**src/rtl/controlador_matriz.sv**
```systemverilog
// controlador_matriz: arbitrates a single-port bitmap matrix between
// per-cycle lookups and queued read-modify-write single-bit updates.
// Lookups win by default. Queued updates take the port when no lookup is
// waiting, when the queue is full, or after a bounded run of lookups.
`timescale 1ns/1ps
module controlador_matriz #(
   parameter int  NUM_CLUSTERS  = 8,
   parameter int  TAM_HASH      = 8,
   parameter int  PROF_FILA     = 4,
   parameter int  LIMITE_ESPERA = 4,
   localparam int CW            = (NUM_CLUSTERS > 1) ? $clog2(NUM_CLUSTERS) : 1
) (
   input  logic                    clk,
   input  logic                    rst_n,
   input  logic                    req_leitura,
   input  logic [TAM_HASH-1:0]     hash_leitura,
   input  logic                    req_escrita,
   input  logic [TAM_HASH-1:0]     hash_escrita,
   input  logic [CW-1:0]           cluster_escrita,
   input  logic                    valor_escrita,
   output logic                    aceita_escrita,
   output logic                    mem_en,
   output logic                    mem_we,
   output logic [TAM_HASH-1:0]     mem_endereco,
   output logic [NUM_CLUSTERS-1:0] mem_dado_escrita,
   input  logic [NUM_CLUSTERS-1:0] mem_dado_leitura,
   output logic                    leitura_valida,
   output logic [NUM_CLUSTERS-1:0] bitmap_lido,
   output logic                    trava
);

   localparam int PW   = (PROF_FILA > 1) ? $clog2(PROF_FILA) : 1;
   localparam int CNTW = $clog2(PROF_FILA + 1);
   localparam int EW   = (LIMITE_ESPERA > 0) ? $clog2(LIMITE_ESPERA + 1) : 1;

   typedef enum logic [1:0] {OCIOSO, RMW_LE, RMW_ESCREVE} estado_t;

   typedef struct packed {
      logic [TAM_HASH-1:0] hash;
      logic [CW-1:0]       cluster;
      logic                valor;
   } entrada_t;

   entrada_t                fila_q [PROF_FILA];
   logic [PW-1:0]           wr_ptr_q, wr_ptr_d;
   logic [PW-1:0]           rd_ptr_q, rd_ptr_d;
   logic [CNTW-1:0]         count_q, count_d;
   logic [EW-1:0]           espera_q, espera_d;
   estado_t                 estado_q, estado_d;
   entrada_t                hold_q, hold_d;
   logic [NUM_CLUSTERS-1:0] dado_q, dado_d;
   logic                    valida_q, valida_d;

   logic fila_cheia;
   logic fila_vazia;
   logic push;
   logic grant_leitura;
   logic grant_update;

   // Arbitration, matrix port drive and next-state computation
   always_comb begin
      fila_cheia   = (count_q == CNTW'(PROF_FILA));
      fila_vazia   = (count_q == '0);
      push         = req_escrita && !fila_cheia;
      grant_update = (estado_q == OCIOSO) && !fila_vazia &&
                     (!req_leitura || fila_cheia || (espera_q == EW'(LIMITE_ESPERA)));
      grant_leitura = (estado_q == OCIOSO) && req_leitura && !grant_update;

      mem_en           = 1'b0;
      mem_we           = 1'b0;
      mem_endereco     = '0;
      mem_dado_escrita = '0;
      if (grant_leitura) begin
         mem_en       = 1'b1;
         mem_endereco = hash_leitura;
      end else if (grant_update) begin
         mem_en       = 1'b1;
         mem_endereco = fila_q[rd_ptr_q].hash;
      end else if (estado_q == RMW_ESCREVE) begin
         mem_en           = 1'b1;
         mem_we           = 1'b1;
         mem_endereco     = hold_q.hash;
         mem_dado_escrita = dado_q;
      end

      estado_d = estado_q;
      case (estado_q)
         OCIOSO:      if (grant_update) estado_d = RMW_LE;
         RMW_LE:      estado_d = RMW_ESCREVE;
         RMW_ESCREVE: estado_d = OCIOSO;
         default:     estado_d = OCIOSO;
      endcase

      hold_d = hold_q;
      if (grant_update) hold_d = fila_q[rd_ptr_q];

      dado_d = dado_q;
      if (estado_q == RMW_LE) begin
         dado_d = mem_dado_leitura;
         for (int i = 0; i < NUM_CLUSTERS; i++) begin
            if (CW'(i) == hold_q.cluster) dado_d[i] = hold_q.valor;
         end
      end

      valida_d = grant_leitura;

      espera_d = espera_q;
      if (grant_update || fila_vazia) espera_d = '0;
      else if (grant_leitura && (espera_q != EW'(LIMITE_ESPERA))) espera_d = espera_q + EW'(1);

      count_d = count_q;
      case ({push, grant_update})
         2'b10:   count_d = count_q + CNTW'(1);
         2'b01:   count_d = count_q - CNTW'(1);
         default: count_d = count_q;
      endcase

      wr_ptr_d = wr_ptr_q;
      if (push) wr_ptr_d = (wr_ptr_q == PW'(PROF_FILA - 1)) ? '0 : wr_ptr_q + PW'(1);
      rd_ptr_d = rd_ptr_q;
      if (grant_update) rd_ptr_d = (rd_ptr_q == PW'(PROF_FILA - 1)) ? '0 : rd_ptr_q + PW'(1);
   end

   // Control state, queue bookkeeping and holding registers
   always_ff @(posedge clk or negedge rst_n) begin
      if (!rst_n) begin
         estado_q <= OCIOSO;
         wr_ptr_q <= '0;
         rd_ptr_q <= '0;
         count_q  <= '0;
         espera_q <= '0;
         hold_q   <= '0;
         dado_q   <= '0;
         valida_q <= 1'b0;
      end else begin
         estado_q <= estado_d;
         wr_ptr_q <= wr_ptr_d;
         rd_ptr_q <= rd_ptr_d;
         count_q  <= count_d;
         espera_q <= espera_d;
         hold_q   <= hold_d;
         dado_q   <= dado_d;
         valida_q <= valida_d;
      end
   end

   // Queue storage; emptiness is tracked by the counters, so no reset needed
   always_ff @(posedge clk) begin
      if (push) fila_q[wr_ptr_q] <= '{hash: hash_escrita, cluster: cluster_escrita, valor: valor_escrita};
   end

   // Lookup data comes straight from the matrix in the cycle after the grant
   always_comb begin
      aceita_escrita = (count_q != CNTW'(PROF_FILA));
      leitura_valida = valida_q;
      bitmap_lido    = valida_q ? mem_dado_leitura : '0;
      trava          = req_leitura && !grant_leitura;
   end

endmodule

```
**config.mk**
```make
export PLATFORM = asap7
export DESIGN_NAME = controlador_matriz
export DESIGN_NICKNAME = d
export VERILOG_FILES = /design/src/rtl/controlador_matriz.sv
export SDC_FILE = /design/constraint.sdc
export NUM_CORES = 1
export LEC_CHECK = 0
export BUFFER_PORTS_ARGS = -buffer_cell BUFx2_ASAP7_75t_R
export CORE_MARGIN = 1.2
export CORE_UTILIZATION = 58
export CORNER = TC
export CTS_BUF_LIST = BUFx8_ASAP7_75t_R BUFx16f_ASAP7_75t_R
export CTS_CLUSTER_DIAMETER = 25
export DETAILED_ROUTE_END_ITERATION = 6
export PLACE_DENSITY = 0.82
export SLEW_MARGIN = 0
export SYNTH_ARGS = -nofsm -noshare
export SYNTH_HDL_FRONTEND = slang
export SYNTH_SLANG_ARGS = --single-unit
```
**constraint.sdc**
```tcl
# times in ps, capacitances in fF
create_clock -name clk -period 315 [get_ports clk]
set_clock_uncertainty 15 [all_clocks]
set_input_delay 15.75 -clock clk [delete_from_list [all_inputs] [get_ports clk]]
set_output_delay 15.75 -clock clk [all_outputs]
set_load 5 [all_outputs]
```
==> results of run 1 <==
==> per-layer routing <==
metal	share of wire [%]	global-route usage, %
M2	36	21.5
M3	51	20.8
M4	9.8	2.70
M5	2.7	2.30
M6	0	0
M7	0	0
==> critical path: stages (launching register included) <==
cell and delay, ps:
DFFASRHQNx1 76, NAND2x2 13, OA211x2 46, OA211x2 44
AO222x2 48, BUFx6f 21
==> final timing paths <==
kind / startpoint / end / slack, ps / depth (start not counted)
worst max-delay path: count_q[0] / mem_endereco[3] / -21 / 5
worst min-delay path: rst_n / espera_q[0] / -2 / 3
worst max register to register: count_q[0] / hold_q[2] / 10 / 7
worst min register to register: dado_q[3] / dado_q[3] / 44 / 1
max in group asynchronous: rst_n / dado_q[2] / 251 / 3
min in group clk: hash_escrita[0] / fila_q[0][4] / 0.1 / 4
==> cells in the mapped netlist <==
| cell type | count |
|---|---|
| AO21x1 | 74 |
| NOR2x1 | 55 |
| DFFHQNx1 | 48 |
| INVx1 | 45 |
| AND2x2 | 36 |
| DFFASRHQNx1 | 33 |
| NAND2x1 | 28 |
| OA211x2 | 27 |
| OR3x1 | 16 |
| BUFx2 | 12 |
| AOI21x1 | 10 |
| OA21x2 | 10 |
| AO222x2 | 8 |
| XNOR2x2 | 7 |
| AND3x1 | 6 |
| BUFx3 | 4 |
| BUFx6f | 4 |
| OAI21x1 | 3 |
| OR2x2 | 3 |
| NAND2x2 | 2 |
| INVx2 | 1 |
| INVx4 | 1 |
| OR2x6 | 1 |
| TIEHIx1 | 1 |
==> kinds of logic (layout without fill, tap and decap cells) <==
family / Yosys count / after routing
and+or+nand+nor: 147 / 147
buffers and inverters: 67 / 185
xor gates and xnor gates: 7 / 7
DFF: 81 / 81
other: 1 / 33
AOI/OAI and AO/OA: 132 / 133
==> registers in the layout, indices dropped and copies added, names as in the netlist <==
register	count
dado_q	8
estado_q	2
count_q	3
hold_q	12
wr_ptr_q	2
rd_ptr_q	2
fila_q	48
espera_q	3
leitura_valida	1
==> power breakdown <==
group,switching (uW),leakage [uW],total [uW],internal [uW]
Combinational,538,0.0383,1100,559
Clock,122,0.00294,232,110
Sequential,119,0.0168,684,565
==> what timing repair did <==
item                       CTS  global route
setup endpoints to repair   10            10
setup buffers                7             1
gates resized for setup     40             2
hold endpoints to repair    91             0
pin swaps                   14             6
hold buffers                36             0
gates cloned                 5             0
==> per-stage QoR <==
step	std cells	hold WS (ps)	total power (uW)
CTS	657	1.13	2000
global placement	593	30.4	1650
global route	658	1.17	2080
detailed placement	593	30.5	1670
finish	658	-1.61	2010
floorplan	467	-20.4	1530
==> cell type report <==
cell class | instances | area [sq um] | share of cell area, %
multi-input combinational | 287 | 28.0 | 38.4
sequential | 81 | 26.5 | 36.3
timing repair buffer | 121 | 10.2 | 14.0
inverter | 47 | 2.17 | 2.98
tap | 72 | 2.10 | 2.88
clock buffer | 9 | 1.57 | 2.16
tie | 33 | 1.44 | 1.98
clock inverter | 7 | 0.875 | 1.20
timing repair inverter | 1 | 0.0875 | 0.120
==> flow_metrics.py, run 1 <==
metrics = {
    "timing": {
        "timing_worst_slew_pin_value_ps": 148,
        "relSlewSlack_pct": 53.8,
        "finalCritPeriodShare_pct": 107,
        "rsz0062_at_grt": "yes",
        "fin_ws_ps": -21.3,
        "drv_slew": 0,
        "fmax_mhz": 2970,
        "period_needed_ps": 336,
        "tns_ps": -174,
        "finalHoldViolations": 7,
        "finalSetupViolCount": 10,
        "timing.hold.ws_ps": -1.61,
    },
    "cts": {
        "path_clk_slew_ps": 18,
        "clock_sinks": 81,
        "htree_num_levels": 3,
        "numCtsBuffers": 9,
        "cts_root_buf": "BUFx8",
        "clockBufferDepth": 2,
        "clk_latency_ps": 55,
        "cts_tree": "done",
    },
    "logic_synthesis": {
        "synthTopCellsByArea": "DFFHQNx1, DFFASRHQNx1, AO21x1",
        "yosysSeqAreaShare_pct": 45.5,
        "synth-seq-cells": 81,
        "netlist_instances": 435,
        "yosys.area_share.xor_xnor_pct": 1.93,
        "yosysTopAreaCell": "DFFHQNx1",
        "synth_fa_ha_area_share_pct": 0,
        "synth_simple_gate_area_share_pct": 22.4,
        "yosysWarnings": 1,
        "synth_area_sq_um": 58.2,
        "synth_compound_area_share_pct": 23.3,
        "ys_types": 24,
        "yosysTopAreaCellShare_pct": 24.0,
        "synth_comb_area_leader": "compound AO/OA/AOI/OAI gates",
        "avgSynthCellArea_sq_um": 0.134,
    },
    "die": {
        "die_area_sq_um": 154,
        "ios": 61,
        "die_w_um": 12.4,
        "start_util_pct": 60.3,
        "chipHeight_um": 12.4,
        "coreArea_sq_um": 96.6,
        "rows": 36,
    },
    "worst_hold_path": {
        "min_path_type": "in2async",
    },
    "cells_and_area": {
        "final_area_sq_um": 72.9,
        "drive_above_1_share_pct": 40.3,
        "final_core_util_pct": 75.5,
        "num-fill-cells": 489,
        "layout_common_cells": "BUFx2, AO21x1, NOR2x1, DFFHQNx1, INVx1",
        "antennaDiodeCount": 0,
        "area_growth_syn_to_layout_pct": 25.3,
        "final_common_cell": "BUFx2",
        "nets": 613,
    },
    "global_routing": {
        "grt_pass1_wl_mm": 1.96,
        "grt_max_degree": 34,
        "overflow": 0,
        "grt_pass1_vias": 4169,
        "grt.total_usage_pct": 9.75,
    },
    "setup_path": {
        "endpoint_kind": "output port",
        "timing_worst_setup_path_type": "reg2out",
        "critPathRequiredTime_ps": 284,
        "critical_path_arrival_ps": 306,
        "start_kind": "register",
        "cp_max_fo": 5,
    },
    "placed_design": {
        "routabilityCongestion": 0.560,
        "preCtsSetupSlack_ps": 12.8,
        "portBuffers": 60,
        "dpl-instance-area_sq_um": 65.6,
        "dpl.hpwl_um": 776,
    },
    "route": {
        "dr_wl_m3_um": 606,
        "ant_nets": 0,
        "wl_mm": 1.19,
        "avgRoutedWirePerCell_um": 1.81,
        "drtIter0Drc": 98,
        "drt-m2-wl_um": 433,
        "first_pass_iters": 4,
        "vias_per_cell": 6.57,
        "route.detailed.drc": 0,
        "dr_total_vias": 4323,
        "wl_m4_um": 116,
    },
    "power": {
        "peakVddDrop_uv": 11400,
        "leakagePower_uw": 0.0580,
        "power_density_nw_per_um2": 27600,
    },
    "run_status": {
        "status": "complete, but fails checks",
        "violations": "negative hold slack, negative setup slack",
    },
    "run": {
        "maxCapViolations": 0,
    },
}
(Power assumes the default switching activity.)
==> run 2: changes to the inputs <==
- CTS_CLUSTER_DIAMETER: 25 -> unset
- PLACE_DENSITY: 0.82 -> unset
- PLACE_DENSITY_LB_ADDON: unset -> 0.25
==> run 2 against run 1 <==
Compared with the run above: the flow still finishes with violations (negative hold slack, negative setup slack); routed wire length about the same; maximum frequency up 0.92%; worst setup slack improved by 3.1 ps; final area increased by 0.14%; critical path type unchanged; critical endpoint unchanged; largest power group unchanged.
==> flow_metrics.py, run 2 (synthesis gave the netlist of run 1 again) <==
metrics = {
    "setup_path": {
        "critPathRequiredTime_ps": 284,
        "timing_worst_setup_path_type": "reg2out",
        "critPathBufInv": 1,
        "cp_common_cell": "OA211x2",
        "start_kind": "register",
        "cp_max_fo": 5,
        "crit_path_top_delay_cell": "DFFASRHQNx1",
        "critical_path_arrival_ps": 302,
        "endpoint_kind": "output port",
        "critPathTopFamily": "compound AO/OA/AOI/OAI gates",
        "worstPathCellList": "NAND2x2 > OA211x2 > OA211x2 > AO222x2 > BUFx6f",
        "slowest_delay_ps": 75,
    },
    "die": {
        "coreArea_sq_um": 96.6,
        "start_util_pct": 60.3,
        "rows": 36,
        "chipHeight_um": 12.4,
        "ios": 61,
        "die_area_sq_um": 154,
        "die_w_um": 12.4,
    },
    "global_routing": {
        "grt_max_degree": 49,
        "grt_pass1_wl_mm": 1.89,
        "grt_pass1_vias": 3936,
        "overflow": 0,
        "grt.total_usage_pct": 9.46,
    },
    "cts": {
        "cts_root_buf": "BUFx8",
        "clock_sinks": 81,
        "path_clk_slew_ps": 19,
        "cts_tree": "done",
        "numCtsBuffers": 9,
        "htree_num_levels": 3,
        "clk_latency_ps": 55,
        "clockBufferDepth": 2,
    },
    "route": {
        "dr_wl_m3_um": 608,
        "vias_per_cell": 6.48,
        "wl_m4_um": 124,
        "dr_total_vias": 4236,
        "drtIter0Drc": 110,
        "avgRoutedWirePerCell_um": 1.82,
        "route.detailed.drc": 0,
        "drt-m2-wl_um": 422,
        "wl_mm": 1.19,
        "ant_nets": 0,
        "first_pass_iters": 3,
    },
    "timing": {
        "finalSetupViolCount": 10,
        "period_needed_ps": 333,
        "fin_ws_ps": -18.2,
        "finalCritPeriodShare_pct": 106,
        "relSlewSlack_pct": 52.6,
        "timing.hold.ws_ps": -0.185,
        "timing_worst_slew_pin_value_ps": 152,
        "rsz0062_at_grt": "yes",
        "drv_slew": 0,
        "finalHoldViolations": 1,
        "fmax_mhz": 3000,
    },
    "cells_and_area": {
        "largest_register": "fila_q",
        "final_common_cell": "BUFx2",
        "area_growth_syn_to_layout_pct": 25.5,
        "drive_above_1_share_pct": 40.0,
        "nets": 609,
        "antennaDiodeCount": 0,
        "num-fill-cells": 482,
        "largest_reg_flops": 48,
        "reg_top3": "fila_q (48), hold_q (12), dado_q (8)",
        "layout_common_cells": "BUFx2, AO21x1, NOR2x1, DFFHQNx1, INVx1",
    },
    "run_status": {
        "status": "complete, but fails checks",
        "violations": "negative hold slack, negative setup slack",
    },
    "power": {
        "leakagePower_uw": 0.0588,
        "power_density_nw_per_um2": 28000,
        "total_power_uw": 2050,
        "peakVddDrop_uv": 9410,
    },
    "placed_design": {
        "dpl.hpwl_um": 753,
        "preCtsSetupSlack_ps": 6.38,
        "portBuffers": 60,
        "routabilityCongestion": 0.558,
    },
    "run": {
        "maxCapViolations": 0,
    },
    "worst_hold_path": {
        "min_path_type": "in2async",
    },
}
## run 2: cell count changes in the layout (fill, tap and decap cells not counted), sizes merged
cell / delta
CKINVDC: -1
BUF: -2
INV: -1
## run 2: where the power goes
part	leakage, uW	internal [uW]	switching, uW
logic	0.0382	556	537
clock network	0.00379	150	122
registers	0.0168	565	119
total	0.0588	1270	778
## run 2: per-layer routing
layer,up-vias,track usage [%]
M1,1699,-
M2,2253,21.1
M3,245,19.9
M4,37,2.23
M5,2,2.73
M6,0,0
M7,-,0
## run 2: timing repair
| item | in CTS | in global routing |
|---|---|---|
| gates resized for setup | 36 | 12 |
| setup endpoints to repair | 10 | 41 |
| gates cloned | 2 | 2 |
| hold buffers | 36 | 0 |
| hold endpoints to repair | 91 | 0 |
| pin swaps | 14 | 2 |
| setup buffers | 8 | 1 |
## run 2: stage by stage
step	util [%]	TNS [ps]	std cells	area (sq um)	hold WS [ps]
after detailed placement	67.5	0	589	65.2	29.9
after global placement	67.5	0	589	65.2	29.2
final	75.6	-146	654	73.0	-0.185
after floorplan	-	0	467	59.6	-20.4
after CTS	74.9	-159	651	72.4	1.12
after global routing	75.6	-226	654	73.0	1.66
## run 2: cell type report
cell class / instances / area (sq um) / share of cell area, %
clock buffers: 11 / 2.22 / 3.03
well taps: 72 / 2.10 / 2.87
multi-input cells: 287 / 28.2 / 38.6
tie cells: 33 / 1.44 / 1.98
inverters: 47 / 2.19 / 2.99
repair buffers: 117 / 9.83 / 13.5
flip-flops and latches: 81 / 26.5 / 36.3
clock inverters: 5 / 0.496 / 0.679
repair inverters: 1 / 0.0875 / 0.120
## run 2: worst min-delay path, stage by stage
cell   delay, ps
BUFx2         13
BUFx2         16
BUFx2         62
## run 2: path summary, 6_finish.rpt
| path | slack [ps] | startpoint | cells past startpoint | endpoint |
|---|---|---|---|---|
| setup reg to reg | 10 | count_q[1] | 7 | hold_q[1] |
| min in group clk | 2 | cluster_escrita[2] | 4 | fila_q[2][3] |
| setup / recovery | -18 | count_q[0] | 5 | mem_endereco[3] |
| hold reg to reg | 44 | dado_q[3] | 1 | dado_q[3] |
| hold / removal | -0.2 | rst_n | 3 | wr_ptr_q[0] |
| max in group asynchronous | 249 | rst_n | 3 | dado_q[6] |
==> run 3: changes to the inputs <==
- SETUP_SLACK_MARGIN: unset -> 5.0
==> run 3 against run 2 <==
Compared with the run above: the run still ends with negative hold slack, negative setup slack unresolved; sequential share of layout area is 0.080 points lower; non-clock buffer count is 1 higher; maximum frequency is 0.12% higher; die area stayed put; final area is 0.22% higher; clock-buffer cell count stayed put; power is 0.25% higher; combinational power hardly changed; via count hardly changed; critical endpoint is now mem_endereco[1].
==> flow_metrics.py, run 3 (synthesis gave the netlist of run 1 again) <==
metrics = {
    "cts": {
        "clk_latency_ps": 54,
        "cts_tree": "done",
        "numCtsBuffers": 9,
        "path_clk_slew_ps": 18,
        "clock_sinks": 81,
        "clockBufferDepth": 2,
        "htree_num_levels": 3,
        "cts_root_buf": "BUFx8",
    },
    "setup_path": {
        "cp_common_cell": "BUFx6f",
        "worstPathCellList": "BUFx3 > BUFx6f > OA211x2 > AO21x1 > AO222x2 > BUFx6f",
        "slowest_delay_ps": 65,
        "critPathRequiredTime_ps": 284,
        "timing_worst_setup_path_type": "reg2out",
        "crit_path_top_delay_cell": "DFFASRHQNx1",
        "cp_max_fo": 12,
        "critical_path_arrival_ps": 302,
        "endpoint_kind": "output port",
        "start_kind": "register",
    },
    "worst_hold_path": {
        "min_path_type": "in2async",
    },
    "die": {
        "chipHeight_um": 12.4,
        "ios": 61,
        "die_area_sq_um": 154,
        "die_w_um": 12.4,
        "start_util_pct": 60.3,
        "coreArea_sq_um": 96.6,
        "rows": 36,
    },
    "cells_and_area": {
        "drive_above_1_share_pct": 40.3,
        "final_cell_count_no_fill": 655,
        "num-fill-cells": 482,
        "largest_register": "fila_q",
        "final_common_cell": "BUFx2",
        "area_growth_syn_to_layout_pct": 25.7,
        "antennaDiodeCount": 0,
        "final_area_sq_um": 73.2,
        "layout_common_cells": "BUFx2, AO21x1, NOR2x1, DFFHQNx1, INVx1",
        "largest_reg_flops": 48,
        "reg_top3": "fila_q (48), hold_q (12), dado_q (8)",
        "nets": 610,
    },
    "run_status": {
        "violations": "negative hold slack, negative setup slack",
        "status": "complete, but fails checks",
    },
    "placed_design": {
        "portBuffers": 60,
        "dp.cells": 589,
        "dpl-instance-area_sq_um": 65.2,
        "routabilityCongestion": 0.558,
        "dpl.hpwl_um": 753,
    },
    "power": {
        "leakagePower_uw": 0.0591,
        "peakVddDrop_uv": 9410,
        "p_clk_share_pct": 13.2,
        "switchingPower_uw": 778,
        "total_power_uw": 2050,
        "seqPwrFrac_pct": 33.3,
        "power.internal_uw": 1280,
        "p_sw_share_pct": 37.9,
        "power_density_nw_per_um2": 28100,
        "combPwrFrac_pct": 53.5,
    },
    "route": {
        "avgRoutedWirePerCell_um": 1.81,
        "route.detailed.drc": 0,
        "drtIter0Drc": 103,
        "vias_per_cell": 6.47,
        "wl_mm": 1.19,
        "first_pass_iters": 3,
        "ant_nets": 0,
        "dr_total_vias": 4240,
    },
    "timing": {
        "fmax_mhz": 3000,
        "period_needed_ps": 333,
        "timing.hold.ws_ps": -0.897,
        "rsz0062_at_grt": "yes",
        "drv_slew": 0,
        "relSlewSlack_pct": 52.7,
        "fin_ws_ps": -17.8,
        "timing_worst_slew_pin_value_ps": 151,
        "finalSetupViolCount": 9,
        "finalCritPeriodShare_pct": 106,
        "finalHoldViolations": 4,
    },
    "global_routing": {
        "grt.total_usage_pct": 9.47,
        "grt_pass1_vias": 3941,
        "grt_pass1_wl_mm": 1.89,
        "grt_max_degree": 49,
        "overflow": 0,
    },
    "run": {
        "maxCapViolations": 0,
    },
}
==> run 3: metal layers <==
metal	vias to the layer above	track usage [%]	routed length [um]
M7	-	0	0
M2	2262	21.1	419
M4	35	2.23	126
M6	0	0	0
M5	2	2.73	33
M1	1701	-	-
M3	240	20.0	605
==> run 3: final cells by class <==
class / instances / area [sq um] / share of cell area [%]
Timing Repair Buffer: 118 / 9.97 / 13.6
Inverter: 47 / 2.19 / 2.99
Timing Repair inverter: 1 / 0.0875 / 0.119
Tie cell: 33 / 1.44 / 1.97
Multi-Input combinational cell: 287 / 28.2 / 38.5
Clock inverter: 5 / 0.496 / 0.677
Sequential cell: 81 / 26.5 / 36.2
Clock buffer: 11 / 2.22 / 3.03
Tap cell: 72 / 2.10 / 2.87
==> run 3: power by group through the flow <==
stage | Clock [uW] | Sequential (uW) | Combinational (uW)
6_report | 271 | 684 | 1100
5_1_grt | 281 | 694 | 1140
4_1_cts | 273 | 683 | 1060
3_5_place_dp | 0 | 695 | 962
3_3_place_gp | 0 | 693 | 953
2_1_floorplan | 0 | 687 | 843
==> run 3: path summary, 6_finish.rpt <==
check                                        start              end  slack (ps)  cells after the start
worst max register to register          count_q[1]        hold_q[1]          16                      7
worst max-delay path                   rd_ptr_q[1]  mem_endereco[1]         -18                      6
worst min-delay path                         rst_n      wr_ptr_q[1]        -0.9                      3
min in group clk                cluster_escrita[2]     fila_q[2][3]           2                      4
worst min register to register           dado_q[3]        dado_q[3]          44                      1
max in group asynchronous                    rst_n        dado_q[6]         249                      3
==> run 3: critical path, delay by kind of cell, from the launching register on <==
family	cells	cell delay (ps)
buf+inv	3	73
flops	1	65
compound gates	3	108
==> run 3: timing repair <==
| item | CTS | global route |
|---|---|---|
| pin swaps | 14 | 2 |
| setup endpoints to repair | 10 | 43 |
| hold endpoints to repair | 91 | 0 |
| setup buffers | 9 | 1 |
| gates cloned | 2 | 2 |
| hold buffers | 36 | 0 |
| gates resized for setup | 36 | 15 |
==> run 3: per-stage QoR <==
stage          setup WS (ps)  setup TNS (ps)  util [%]  hold slack, ps
2_1_floorplan           19.0               0         -           -20.4
3_3_place_gp            9.90               0      67.5            29.2
3_5_place_dp            6.38               0      67.5            29.9
4_1_cts                -20.6            -159      75.0            1.12
5_1_grt                -25.9            -225      75.8            1.67
6_report               -17.8            -138      75.8          -0.897
